[config.mk]
export PLATFORM = asap7
export DESIGN_NAME = button_input
export DESIGN_NICKNAME = d
export VERILOG_FILES = /design/src/rtl/button_input.sv
export SDC_FILE = /design/constraint.sdc
export NUM_CORES = 1
export LEC_CHECK = 0
export ABC_AREA = 1
export BUFFER_PORTS_ARGS = -buffer_cell BUFx2_ASAP7_75t_R
export CELL_PAD_IN_SITES_DETAIL_PLACEMENT = 0
export CELL_PAD_IN_SITES_GLOBAL_PLACEMENT = 1
export CORE_ASPECT_RATIO = 1.75
export CORE_MARGIN = 2.5
export CORE_UTILIZATION = 45
export CORNER = BC
export DETAILED_ROUTE_END_ITERATION = 7
export HOLD_SLACK_MARGIN = 2.0
export PLACE_DENSITY = 0.82
export RECOVER_POWER = 100
export SLEW_MARGIN = 20
export SYNTH_ARGS = -nofsm -noshare
export SYNTH_HDL_FRONTEND = slang
export SYNTH_SLANG_ARGS = --single-unit
export TNS_END_PERCENT = 10
[constraint.sdc]
# times in ps, capacitances in fF
create_clock -name clk_i -period 340 [get_ports clk_i]
set_input_delay 102 -clock clk_i [delete_from_list [all_inputs] [get_ports clk_i]]
set_output_delay 102 -clock clk_i [all_outputs]
set_load 5 [all_outputs]
[src/rtl/button_input.sv]
// Push-button conditioner: synchronizer, debounce and press/release/long/repeat strobes.
// All event outputs are registered; nothing downstream of the synchronizer sees the raw pin.
module button_input #(
  parameter int unsigned DEBOUNCE_CYCLES = 250000,
  parameter int unsigned LONG_CYCLES     = 25000000,
  parameter int unsigned REPEAT_CYCLES   = 5000000,
  parameter bit          ACTIVE_LOW      = 1'b1
) (
  input  logic clk_i,
  input  logic rst_i,
  input  logic btn_in_i,
  output logic btn_level_o,
  output logic press_o,
  output logic release_o,
  output logic release_short_o,
  output logic long_press_o,
  output logic repeat_o
);

  localparam int unsigned DB_W   = $clog2(DEBOUNCE_CYCLES + 1);
  localparam int unsigned HOLD_W = $clog2(LONG_CYCLES + 1);
  localparam int unsigned RPT_W  = (REPEAT_CYCLES == 0) ? 1 : $clog2(REPEAT_CYCLES + 1);
  localparam bit          RPT_EN = (REPEAT_CYCLES != 0);

  // Terminal values are one below the parameter: the cycle that reaches the count fires.
  localparam logic [DB_W-1:0]   DB_LAST   = DB_W'(DEBOUNCE_CYCLES - 1);
  localparam logic [HOLD_W-1:0] HOLD_LAST = HOLD_W'(LONG_CYCLES - 1);
  localparam logic [RPT_W-1:0]  RPT_LAST  = RPT_W'(RPT_EN ? REPEAT_CYCLES - 1 : 0);

  typedef enum logic [1:0] {IDLE, PRESSED, HELD} state_e;

  state_e              state_q, state_d;
  logic                pin_pressed;
  logic                sync1_q, sync2_q;
  logic                stable_q, stable_d;
  logic [DB_W-1:0]     db_cnt_q, db_cnt_d;
  logic [HOLD_W-1:0]   hold_q, hold_d;
  logic [RPT_W-1:0]    rpt_q, rpt_d;
  logic                press_d, release_d, short_d, long_d, repeat_d;

  assign pin_pressed = ACTIVE_LOW ? ~btn_in_i : btn_in_i;

  // State, counters and registered outputs.
  always_ff @(posedge clk_i) begin
    if (rst_i) begin
      sync1_q         <= 1'b0;
      sync2_q         <= 1'b0;
      stable_q        <= 1'b0;
      db_cnt_q        <= '0;
      hold_q          <= '0;
      rpt_q           <= '0;
      state_q         <= IDLE;
      btn_level_o     <= 1'b0;
      press_o         <= 1'b0;
      release_o       <= 1'b0;
      release_short_o <= 1'b0;
      long_press_o    <= 1'b0;
      repeat_o        <= 1'b0;
    end else begin
      sync1_q         <= pin_pressed;
      sync2_q         <= sync1_q;
      stable_q        <= stable_d;
      db_cnt_q        <= db_cnt_d;
      hold_q          <= hold_d;
      rpt_q           <= rpt_d;
      state_q         <= state_d;
      btn_level_o     <= stable_q;
      press_o         <= press_d;
      release_o       <= release_d;
      release_short_o <= short_d;
      long_press_o    <= long_d;
      repeat_o        <= repeat_d;
    end
  end

  // Debounce: count consecutive cycles of disagreement with the stable level.
  always_comb begin
    db_cnt_d = db_cnt_q;
    stable_d = stable_q;
    if (sync2_q == stable_q) begin
      db_cnt_d = '0;
    end else if (db_cnt_q == DB_LAST) begin
      db_cnt_d = '0;
      stable_d = ~stable_q;
    end else begin
      db_cnt_d = db_cnt_q + DB_W'(1);
    end
  end

  // Next-state and hold/repeat counters.
  always_comb begin
    state_d = state_q;
    hold_d  = hold_q;
    rpt_d   = rpt_q;
    case (state_q)
      IDLE: begin
        if (stable_q) begin
          state_d = PRESSED;
          hold_d  = '0;
        end
      end
      PRESSED: begin
        if (!stable_q) begin
          state_d = IDLE;
        end else if (hold_q == HOLD_LAST) begin
          state_d = HELD;
          rpt_d   = '0;
        end else begin
          hold_d = hold_q + HOLD_W'(1);
        end
      end
      HELD: begin
        if (!stable_q) begin
          state_d = IDLE;
        end else if (RPT_EN) begin
          rpt_d = (rpt_q == RPT_LAST) ? '0 : rpt_q + RPT_W'(1);
        end
      end
      default: state_d = IDLE;
    endcase
  end

  // Strobe decode; a release suppresses any coincident long/repeat.
  always_comb begin
    press_d   = 1'b0;
    release_d = 1'b0;
    short_d   = 1'b0;
    long_d    = 1'b0;
    repeat_d  = 1'b0;
    case (state_q)
      IDLE: press_d = stable_q;
      PRESSED: begin
        if (!stable_q) begin
          release_d = 1'b1;
          short_d   = 1'b1;
        end else if (hold_q == HOLD_LAST) begin
          long_d = 1'b1;
        end
      end
      HELD: begin
        if (!stable_q) begin
          release_d = 1'b1;
        end else if (RPT_EN && (rpt_q == RPT_LAST)) begin
          repeat_d = 1'b1;
        end
      end
      default: ;
    endcase
  end

endmodule

==> results of run 1 <==
==> stage by stage <==
| stage | util | power [W] |
|---|---|---|
| after detailed placement | 0.483 | 0.000368 |
| after global placement | 0.483 | 0.000368 |
| after CTS | 0.502 | 0.000676 |
| final | 0.499 | 0.000673 |
| after global routing | 0.499 | 0.000688 |
| after floorplan | - | 0.000367 |
==> area by class of cell <==
cell class	count	share of cell area
timing repair buffer	11	0.0105
tap	120	0.0458
sequential	77	0.294
multi-input combinational	420	0.567
clock buffer	12	0.0265
clock inverter	4	0.0116
inverter	74	0.0443
==> logic make-up after synthesis <==
family,synth area share
simple gates,0.428
buf+inv,0.0717
xor+xnor,0.0180
compound gates,0.167
flops,0.315
==> sequential cells by signal, summed over array words and instances, names as in the netlist, 2 cells and up <==
signal and cells:
hold_q 25, rpt_q 23, db_cnt_q 18, state_q 2
==> per-layer routing <==
metal	up-vias	share of wire	wire (um)
M5	0	0.020	24
M4	19	0.028	34
M2	2381	0.38	448
M6	0	0	0
M3	87	0.57	685
M7	-	0	0
M1	1886	-	-
==> cells in the mapped netlist, types with 3 or more instances <==
master	number	area, sq um
NAND2x1	109	9.54
DFFHQNx1	77	22.5
NOR2x1	77	6.74
INVx1	67	2.93
AOI21x1	55	6.42
AND3x1	30	2.62
OAI21x1	28	3.27
AND2x2	23	2.01
NAND3x1	23	3.69
AND4x1	11	1.12
NOR2x2	11	1.60
AO21x1	9	0.787
NOR3x1	7	1.12
OR2x2	7	0.612
BUFx2	6	0.437
BUFx6f	6	0.875
NAND2x2	6	0.875
OA21x2	6	0.612
XOR2x2	6	0.962
AOI211x1	4	0.700
INVx2	4	0.233
INVx3	3	0.219
OR4x1	3	0.306
==> how the worst max path moves through the flow <==
stage	start	end	slack (ps)	depth (start not counted)
after floorplan	rst_i	db_cnt_q[3]	80	8
after global placement	rst_i	db_cnt_q[9]	74	8
after detailed placement	rst_i	db_cnt_q[9]	74	8
after CTS	state_q[0]	rpt_q[8]	91	8
after global routing	state_q[0]	rpt_q[21]	45	9
final	state_q[0]	rpt_q[21]	56	9
==> critical path, delay by kind of cell, from the launching register on <==
| kind | cells | cell delay, ps |
|---|---|---|
| simple gates | 6 | 126 |
| buf+inv | 3 | 90 |
| flops | 1 | 51 |
==> power groups by stage <==
stage	Sequential [W]	Combinational, W	Clock [W]
5_1_grt	0.000339	0.0000151	0.000333
2_1_floorplan	0.000353	0.0000131	0
3_5_place_dp	0.000354	0.0000148	0
3_3_place_gp	0.000354	0.0000148	0
6_report	0.000339	0.0000143	0.000319
4_1_cts	0.000340	0.0000149	0.000322
==> results.tsv, run 1 <==
stage	metric	value	unit
sta	worst_pin_slew	163	ps
worst_hold_path	holdCritPathClass	flip-flop to flip-flop	
critical_path	worst-setup-path-type	flip-flop to flip-flop	
clocking	cts_made_buffers	9	
cells_and_area	drive_above_1_share	0.154	
detailed_routing	drt.antenna.violating_nets	0	
pwr	clockPowerShare	0.474	
sta	final_max_slew_viol_count	0	
worst_hold_path	hold_start	sync1_q	
place	hpwl	937	um
cells_and_area	layout_common_cells	NAND2x1 (111), NOR2x1 (80), DFFHQNx1 (77), INVx1 (67), AOI21x1 (55)	
yosys	syn_nets	590	
sta	setup_viol	0	
cells_and_area	multi_input_area	43.3	sq um
sta	worst_hold_slack	33.6	ps
yosys	synth.avg_cell_area	0.121	sq um
critical_path	rr_worst_depth	9	
yosys	async_flop_share	0	
critical_path	worstSetupStartpointType	flip-flop	
grt	busiest_layer	M3	
floorplan	coreArea	153	sq um
detailed_routing	drc	0	
grt	grt_use_m3	0.113	
clocking	cts_htree_levels	3	
place	dp_slack	74.3	ps
detailed_routing	via_count	4373	
pwr	p_comb_frac	0.021	
cells_and_area	seqCellArea	22.5	sq um
floorplan	die_h	21.6	um
floorplan	start_util	0.465	
clocking	clk_pin_slew	20	ps
clocking	cts_setup_buffers	0	
sta	min_period	284	ps
detailed_routing	wl_per_cell	1.66	um
critical_path	cp_cell_sequence	NOR2x1, INVx3, NAND2x1, NAND2x1, INVx1, NAND2x1, BUFx2, NOR3x1, NOR3x1	
pwr	p_leak	43.0	nW
detailed_routing	drt_iter0_drc	67	
pwr	power_density	8810	nW/um^2
floorplan	core.rowCount	60	
cells_and_area	final.fill_count	832	
pwr	p_sw_frac	0.234	
grt	use_m2	0.0925	
worst_hold_path	hold_end	sync2_q	
cells_and_area	final_area	76.4	sq um
grt	grt_overflow	0	
detailed_routing	wl	1190	um
clocking	hold_buffers	0	
sta	tns	0	ps
yosys	yosys_warnings	1	
detailed_routing	viasPerCell	6.09	
sta	maxSlewHeadroom	0.491	
clocking	cts-root-buf	BUFx4	
clocking	post_cts_resized	0	
pwr	internal-power	0.000516	W
worst_hold_path	hold_path_depth	1	
detailed_routing	firstDrtPassIters	4	
critical_path	r2r_setup_slack	56	ps
clocking	clock-sinks	77	
pwr	vdd_drop_max	3.88	mV
yosys	synth_top_flop_cell	DFFHQNx1	
grt	grt_first_pass_wirelength	2020	um
cells_and_area	final_common_cell	NAND2x1	
critical_path	crit_fanout	15	
critical_path	cp_common_cell	NAND2x1	
floorplan	die_area	314	sq um
critical_path	reg2reg_to	rpt_q[21]	
critical_path	endpoint_kind	flip-flop	
place	gp_congestion	0.547	
pwr	pwr-share-seq	0.505	
status	status	complete, no violations	
yosys	synth.distinct_cells	29	
floorplan	die_w	14.5	um
sta	layout_setup_ws	56.4	ps
critical_path	crit_arrival	322	ps
grt	grt_use_total	0.0477	
pwr	netSwitchingPower	0.000157	W
run	maxCapViolCount	0	
grt	grt_pass1_vias	4458	
sta	rsz0062_at_grt	no	
sta	skew	4.40	ps
grt	grt_max_degree	28	
grt	grtUsagem4	0.00826	
sta	hold_violations	0	
floorplan	ioPinCount	9	
cells_and_area	n_antenna_cell	0	
sta	finalCritPeriodShare	0.834	
critical_path	cpPeakStageDelay	51	ps
critical_path	crit_slowest_cell	DFFHQNx1	
critical_path	cp.required	379	ps
clocking	cts.path.max_buffers	2	
clocking	clkLatencyLatePin	50	ps
place	placed_cell_area	73.9	sq um
cells_and_area	area_growth	7.31	%
cells_and_area	instances_no_fill	718	
yosys	syn_area	71.2	sq um
yosys	yosysSeqAreaShare	0.315	
sta	fmax	3.53	GHz
critical_path	reg2reg_from	state_q[0]	
place	dp_cells	702	
clocking	cts_tree	built	
yosys	syn-instance-count	587	
place	io_buffer_count	8	
cells_and_area	nets	596	
yosys	ys_ff_latch	77	
Note: power is estimated with default switching activity, not from simulation.
==> run 2: changes to the inputs <==
==> constraint.sdc (replaced) <==
# times in ps, capacitances in fF
create_clock -name clk_i -period 289 [get_ports clk_i]
set_input_delay 86.7 -clock clk_i [delete_from_list [all_inputs] [get_ports clk_i]]
set_output_delay 86.7 -clock clk_i [all_outputs]
set_load 5 [all_outputs]
==> results.tsv, run 2 (synthesized netlist as in run 1, its figures left out) <==
stage	metric	value	unit
sta	skew	4.26	ps
floorplan	die_h	21.6	um
place	gp_congestion	0.527	
critical_path	crit_start	hold_q[17]	
critical_path	crit_fanout	11	
cells_and_area	largest_register_ffs	25	
floorplan	die_area	314	sq um
clocking	post_cts_resized	0	
sta	maxSlewHeadroom	0.564	
detailed_routing	m2Wirelength	438	um
critical_path	worstSetupStartpointType	flip-flop	
detailed_routing	drc	0	
sta	tns	0	ps
cells_and_area	area_growth	7.05	%
critical_path	cpPeakStageDelay	59	ps
pwr	vdd_drop_max	3.72	mV
cells_and_area	final_common_cell	NAND2x1	
cells_and_area	final_area	76.2	sq um
critical_path	cp_cell_sequence	INVx1, NOR2x1, NAND2x1, NOR2x1, NAND2x2, INVx1, NAND2x1, AOI21x1, BUFx2, NAND2x1, AOI21x1	
floorplan	die_w	14.5	um
cells_and_area	layout_common_cells	NAND2x1 (111), NOR2x1 (78), DFFHQNx1 (77), INVx1 (69), AOI21x1 (55)	
critical_path	reg2reg_to	rpt_q[9]	
status	status	complete, no violations	
sta	rsz0062_at_grt	no	
grt	grt_pass1_vias	4423	
cells_and_area	top_register	hold_q	
sta	worst_pin_slew	140	ps
grt	grt_overflow	0	
sta	hold_violations	0	
critical_path	path_depth	11	
critical_path	crit_arrival	294	ps
critical_path	reg2reg_from	hold_q[17]	
clocking	cts-root-buf	BUFx4	
detailed_routing	viasPerCell	6.07	
detailed_routing	wl_per_cell	1.70	um
critical_path	crit_slowest_cell	DFFHQNx1	
sta	setup_viol	0	
critical_path	cp_num_buf_inv	3	
pwr	p_leak	43.3	nW
cells_and_area	nets	598	
detailed_routing	firstDrtPassIters	2	
detailed_routing	drt_iter0_drc	58	
floorplan	core.rowCount	60	
place	dp_slack	38.6	ps
critical_path	cp_common_cell	NAND2x1	
clocking	hold_buffers	0	
detailed_routing	dr_wl_m4	32	um
critical_path	cp-endpoint	rpt_q[9]	
floorplan	ioPinCount	9	
detailed_routing	wl	1220	um
detailed_routing	via_count	4367	
grt	grt_use_total	0.0495	
critical_path	critical_path.top_delay_family	buffers and inverters	
detailed_routing	drt.antenna.violating_nets	0	
sta	layout_setup_ws	29.5	ps
floorplan	start_util	0.465	
pwr	power_density	10200	nW/um^2
critical_path	r2r_setup_slack	29	ps
cells_and_area	drive_above_1_share	0.157	
clocking	cts_setup_buffers	0	
sta	min_period	260	ps
sta	final_max_slew_viol_count	0	
sta	worst_hold_slack	30.5	ps
worst_hold_path	holdCritPathClass	flip-flop to flip-flop	
clocking	cts.path.max_buffers	2	
place	io_buffer_count	8	
critical_path	rr_worst_depth	11	
grt	grt_max_degree	28	
clocking	clk_pin_slew	21	ps
clocking	clkLatencyLatePin	49	ps
floorplan	coreArea	153	sq um
critical_path	endpoint_kind	flip-flop	
critical_path	cp.required	324	ps
clocking	cts_made_buffers	9	
cells_and_area	n_antenna_cell	0	
detailed_routing	wl_m3	727	um
clocking	clock-sinks	77	
sta	finalCritPeriodShare	0.898	
pwr	power.total	0.000780	W
cells_and_area	final.fill_count	810	
run	maxCapViolCount	0	
critical_path	worst-setup-path-type	flip-flop to flip-flop	
place	placed_cell_area	74.1	sq um
sta	fmax	3.85	GHz
place	hpwl	968	um
clocking	cts_tree	built	
grt	grt_first_pass_wirelength	2050	um
cells_and_area	top_regs	hold_q (25), rpt_q (23), db_cnt_q (18)	
clocking	cts_htree_levels	3	
[run 2: cell count changes in the layout (fill, tap and decap cells not counted)]
cell and change:
BUFx2 +1, BUFx3 +1, BUFx4f +1, BUFx6f +1
CKINVDCx5p33 -1, CKINVDCx6p67 -1, INVx1 +2, INVx2 -2
INVx3 +1, INVx5 -1, NOR2x1 -2, NOR2x2 +2
[run 2: per-stage QoR]
stage / utilization / instances
finish: 0.498 / 720
global route: 0.498 / 720
CTS: 0.500 / 720
detailed placement: 0.484 / 704
global placement: 0.484 / 704
floorplan: - / 587
[run 2: worst register-to-register path, stage by stage (launching register included)]
cell and delay [ps]:
DFFHQNx1 59, INVx1 24, NOR2x1 13, NAND2x1 8, NOR2x1 13, NAND2x2 9, INVx1 8, NAND2x1 7
AOI21x1 44, BUFx2 39, NAND2x1 12, AOI21x1 10
[run 2: power breakdown]
part	internal [W]	switching (W)
sequential	0.000399	0.000000451
combinational	0.00000479	0.0000126
clock	0.000207	0.000156
[run 2: how the worst min path moves through the flow]
| stage | from | end | cells after the start |
|---|---|---|---|
| finish | sync1_q | sync2_q | 1 |
| global route | sync1_q | sync2_q | 1 |
| global placement | sync1_q | sync2_q | 1 |
| floorplan | sync1_q | sync2_q | 1 |
| CTS | sync1_q | sync2_q | 1 |
| detailed placement | sync1_q | sync2_q | 1 |
[run 2: per-layer routing]
metal | track usage | part of all wire | vias up
M7 | 0 | 0 | -
M6 | 0 | 0 | 0
M5 | 0.0135 | 0.020 | 0
M4 | 0.00901 | 0.026 | 15
M3 | 0.121 | 0.59 | 84
M2 | 0.0913 | 0.36 | 2378
M1 | - | - | 1890
[run 2: cell type report]
cell class / instances / area (sq um) / share of cell area
multi-input cells: 420 / 43.5 / 0.570
flip-flops and latches: 77 / 22.5 / 0.295
well taps: 120 / 3.50 / 0.0459
inverters: 74 / 3.35 / 0.0440
clock buffers: 14 / 2.22 / 0.0291
repair buffers: 13 / 1.04 / 0.0136
clock inverters: 2 / 0.190 / 0.00249
==> run 3: changes to the inputs <==
--- a/config.mk
+++ b/config.mk
@@ -7,7 +7,7 @@
 export LEC_CHECK = 0
 export ABC_AREA = 1
 export BUFFER_PORTS_ARGS = -buffer_cell BUFx2_ASAP7_75t_R
-export CELL_PAD_IN_SITES_DETAIL_PLACEMENT = 0
+export CELL_PAD_IN_SITES_DETAIL_PLACEMENT = 1
 export CELL_PAD_IN_SITES_GLOBAL_PLACEMENT = 1
 export CORE_ASPECT_RATIO = 1.75
 export CORE_MARGIN = 2.5
@@ -15,9 +15,8 @@
 export CORNER = BC
 export DETAILED_ROUTE_END_ITERATION = 7
 export HOLD_SLACK_MARGIN = 2.0
-export PLACE_DENSITY = 0.82
+export PLACE_DENSITY_LB_ADDON = 0.08
 export RECOVER_POWER = 100
-export SLEW_MARGIN = 20
 export SYNTH_ARGS = -nofsm -noshare
 export SYNTH_HDL_FRONTEND = slang
 export SYNTH_SLANG_ARGS = --single-unit
==> results.tsv, run 3 (synthesized netlist as in run 1, its figures left out) <==
stage	metric	value	unit
sta	skew	3.72	ps
place	dp_cells	708	
cells_and_area	top_regs	hold_q (25), rpt_q (23), db_cnt_q (18)	
sta	final_max_slew_viol_count	0	
clocking	cts_setup_buffers	0	
clocking	cts_made_buffers	9	
clocking	hold_buffers	0	
critical_path	cpPeakStageDelay	51	ps
critical_path	crit_slowest_cell	DFFHQNx1	
grt	grtUsagem4	0.0120	
grt	grt_use_total	0.0537	
sta	setup_viol	0	
run	maxCapViolCount	0	
detailed_routing	wl	1320	um
clocking	cts_tree	built	
clocking	post_cts_resized	0	
place	io_buffer_count	8	
sta	min_period	256	ps
cells_and_area	largest_register_ffs	25	
grt	busiest_layer	M3	
grt	grt_max_degree	22	
cells_and_area	final_common_cell	NAND2x1	
status	status	complete, no violations	
critical_path	cp_cell_sequence	NOR2x1, INVx3, NAND2x1, NAND2x1, AOI21x1, BUFx6f, NAND2x1, AND2x2, NOR2x1	
clocking	clk_pin_slew	20	ps
floorplan	die_area	314	sq um
cells_and_area	nets	602	
sta	hold_violations	0	
cells_and_area	area_growth	7.25	%
detailed_routing	drt_iter0_drc	80	
floorplan	die_h	21.6	um
critical_path	endpoint_kind	flip-flop	
detailed_routing	drt.antenna.violating_nets	0	
pwr	vdd_drop_max	3.72	mV
cells_and_area	drive_above_1_share	0.162	
sta	rsz0062_at_grt	no	
cells_and_area	top_register	hold_q	
cells_and_area	layout_common_cells	NAND2x1 (111), NOR2x1 (79), DFFHQNx1 (77), INVx1 (67), AOI21x1 (55)	
floorplan	coreArea	153	sq um
sta	layout_setup_ws	33.3	ps
detailed_routing	dr_wl_m4	25	um
pwr	power.total	0.000753	W
cells_and_area	final_util	0.499	
floorplan	ioPinCount	9	
critical_path	worst-setup-path-type	flip-flop to flip-flop	
detailed_routing	viasPerCell	6.10	
floorplan	die_w	14.5	um
place	hpwl	1060	um
critical_path	crit_fanout	9	
floorplan	start_util	0.465	
clocking	cts.path.max_buffers	2	
detailed_routing	wl_m3	805	um
place	gp_congestion	0.517	
sta	fmax	3.91	GHz
clocking	clock-sinks	77	
detailed_routing	via_count	4414	
clocking	cts_htree_levels	3	
detailed_routing	m2Wirelength	472	um
grt	grt_overflow	0	
detailed_routing	wl_per_cell	1.82	um
critical_path	crit_start	state_q[0]	
place	dp_slack	46.2	ps
critical_path	worstSetupStartpointType	flip-flop	
critical_path	critical_path.top_delay_family	simple AND/OR/NAND/NOR gates	
cells_and_area	instances_no_fill	724	
grt	grt_pass1_vias	4630	
pwr	power_density	9860	nW/um^2
critical_path	reg2reg_from	state_q[0]	
clocking	clkLatencyLatePin	49	ps
detailed_routing	drc	0	
cells_and_area	n_antenna_cell	0	
critical_path	cp_num_buf_inv	2	
critical_path	crit_arrival	297	ps
sta	maxSlewHeadroom	0.679	
critical_path	cp.required	330	ps
sta	worst_pin_slew	103	ps
grt	use_m2	0.0979	
grt	grt_use_m3	0.134	
worst_hold_path	holdCritPathClass	flip-flop to flip-flop	
critical_path	cp_common_cell	NAND2x1	
grt	grt_first_pass_wirelength	2210	um
worst_hold_path	hold_start	sync1_q	
detailed_routing	firstDrtPassIters	2	
clocking	cts-root-buf	BUFx4	
pwr	p_leak	43.6	nW
sta	finalCritPeriodShare	0.885	
floorplan	core.rowCount	60	
sta	tns	0	ps
==> run 3: cell types whose count changed in the layout (fill, tap and decap cells not counted), sizes merged <==
cell  change
BUF       +4
==> run 3: worst register-to-register path: cells and delay by family (launching register included) <==
family,cells,stage delay [ps]
DFF,1,51
buffers and inverters,2,54
AOI/OAI and AO/OA,1,29
and+or+nand+nor,6,114
==> run 3: worst paths after layout <==
path                     to  slack [ps]  depth (start not counted)
hold / removal      sync2_q          35                          1
hold reg to reg     sync2_q          35                          1
setup reg to reg  rpt_q[16]          33                          9
setup / recovery  rpt_q[16]          33                          9
==> run 3: area by class of cell <==
cell class,count,area (sq um)
clock inverters,2,0.233
flip-flops and latches,77,22.5
multi-input cells,420,43.4
clock buffers,14,1.97
fillers,1105,76.7
well taps,120,3.50
repair buffers,17,1.43
inverters,74,3.38
==> run 3: metal layers <==
metal  part of all wire  vias to the layer above
M6                    0                        0
M1                    -                     1898
M7                    0                        -
M5                0.012                        0
M4                0.019                       16
M2                 0.36                     2452
M3                 0.61                       48
==> run 3: power breakdown <==
group	leakage [nW]	switching, W	internal, W	total, W
combinational	29.0	0.0000128	0.00000467	0.0000175
clock	1.88	0.000154	0.000182	0.000336
sequential	12.7	0.000000482	0.000399	0.000400
total	43.6	0.000167	0.000586	0.000753
==> run 3: through the flow <==
stage / instance area [sq um] / hold WS, ps
after CTS: 76.7 / 34.6
after global placement: 74.5 / 33.8
after detailed placement: 74.5 / 33.9
after global routing: 76.4 / 36.4
final: 76.4 / 34.6
after floorplan: 71.2 / 32.6
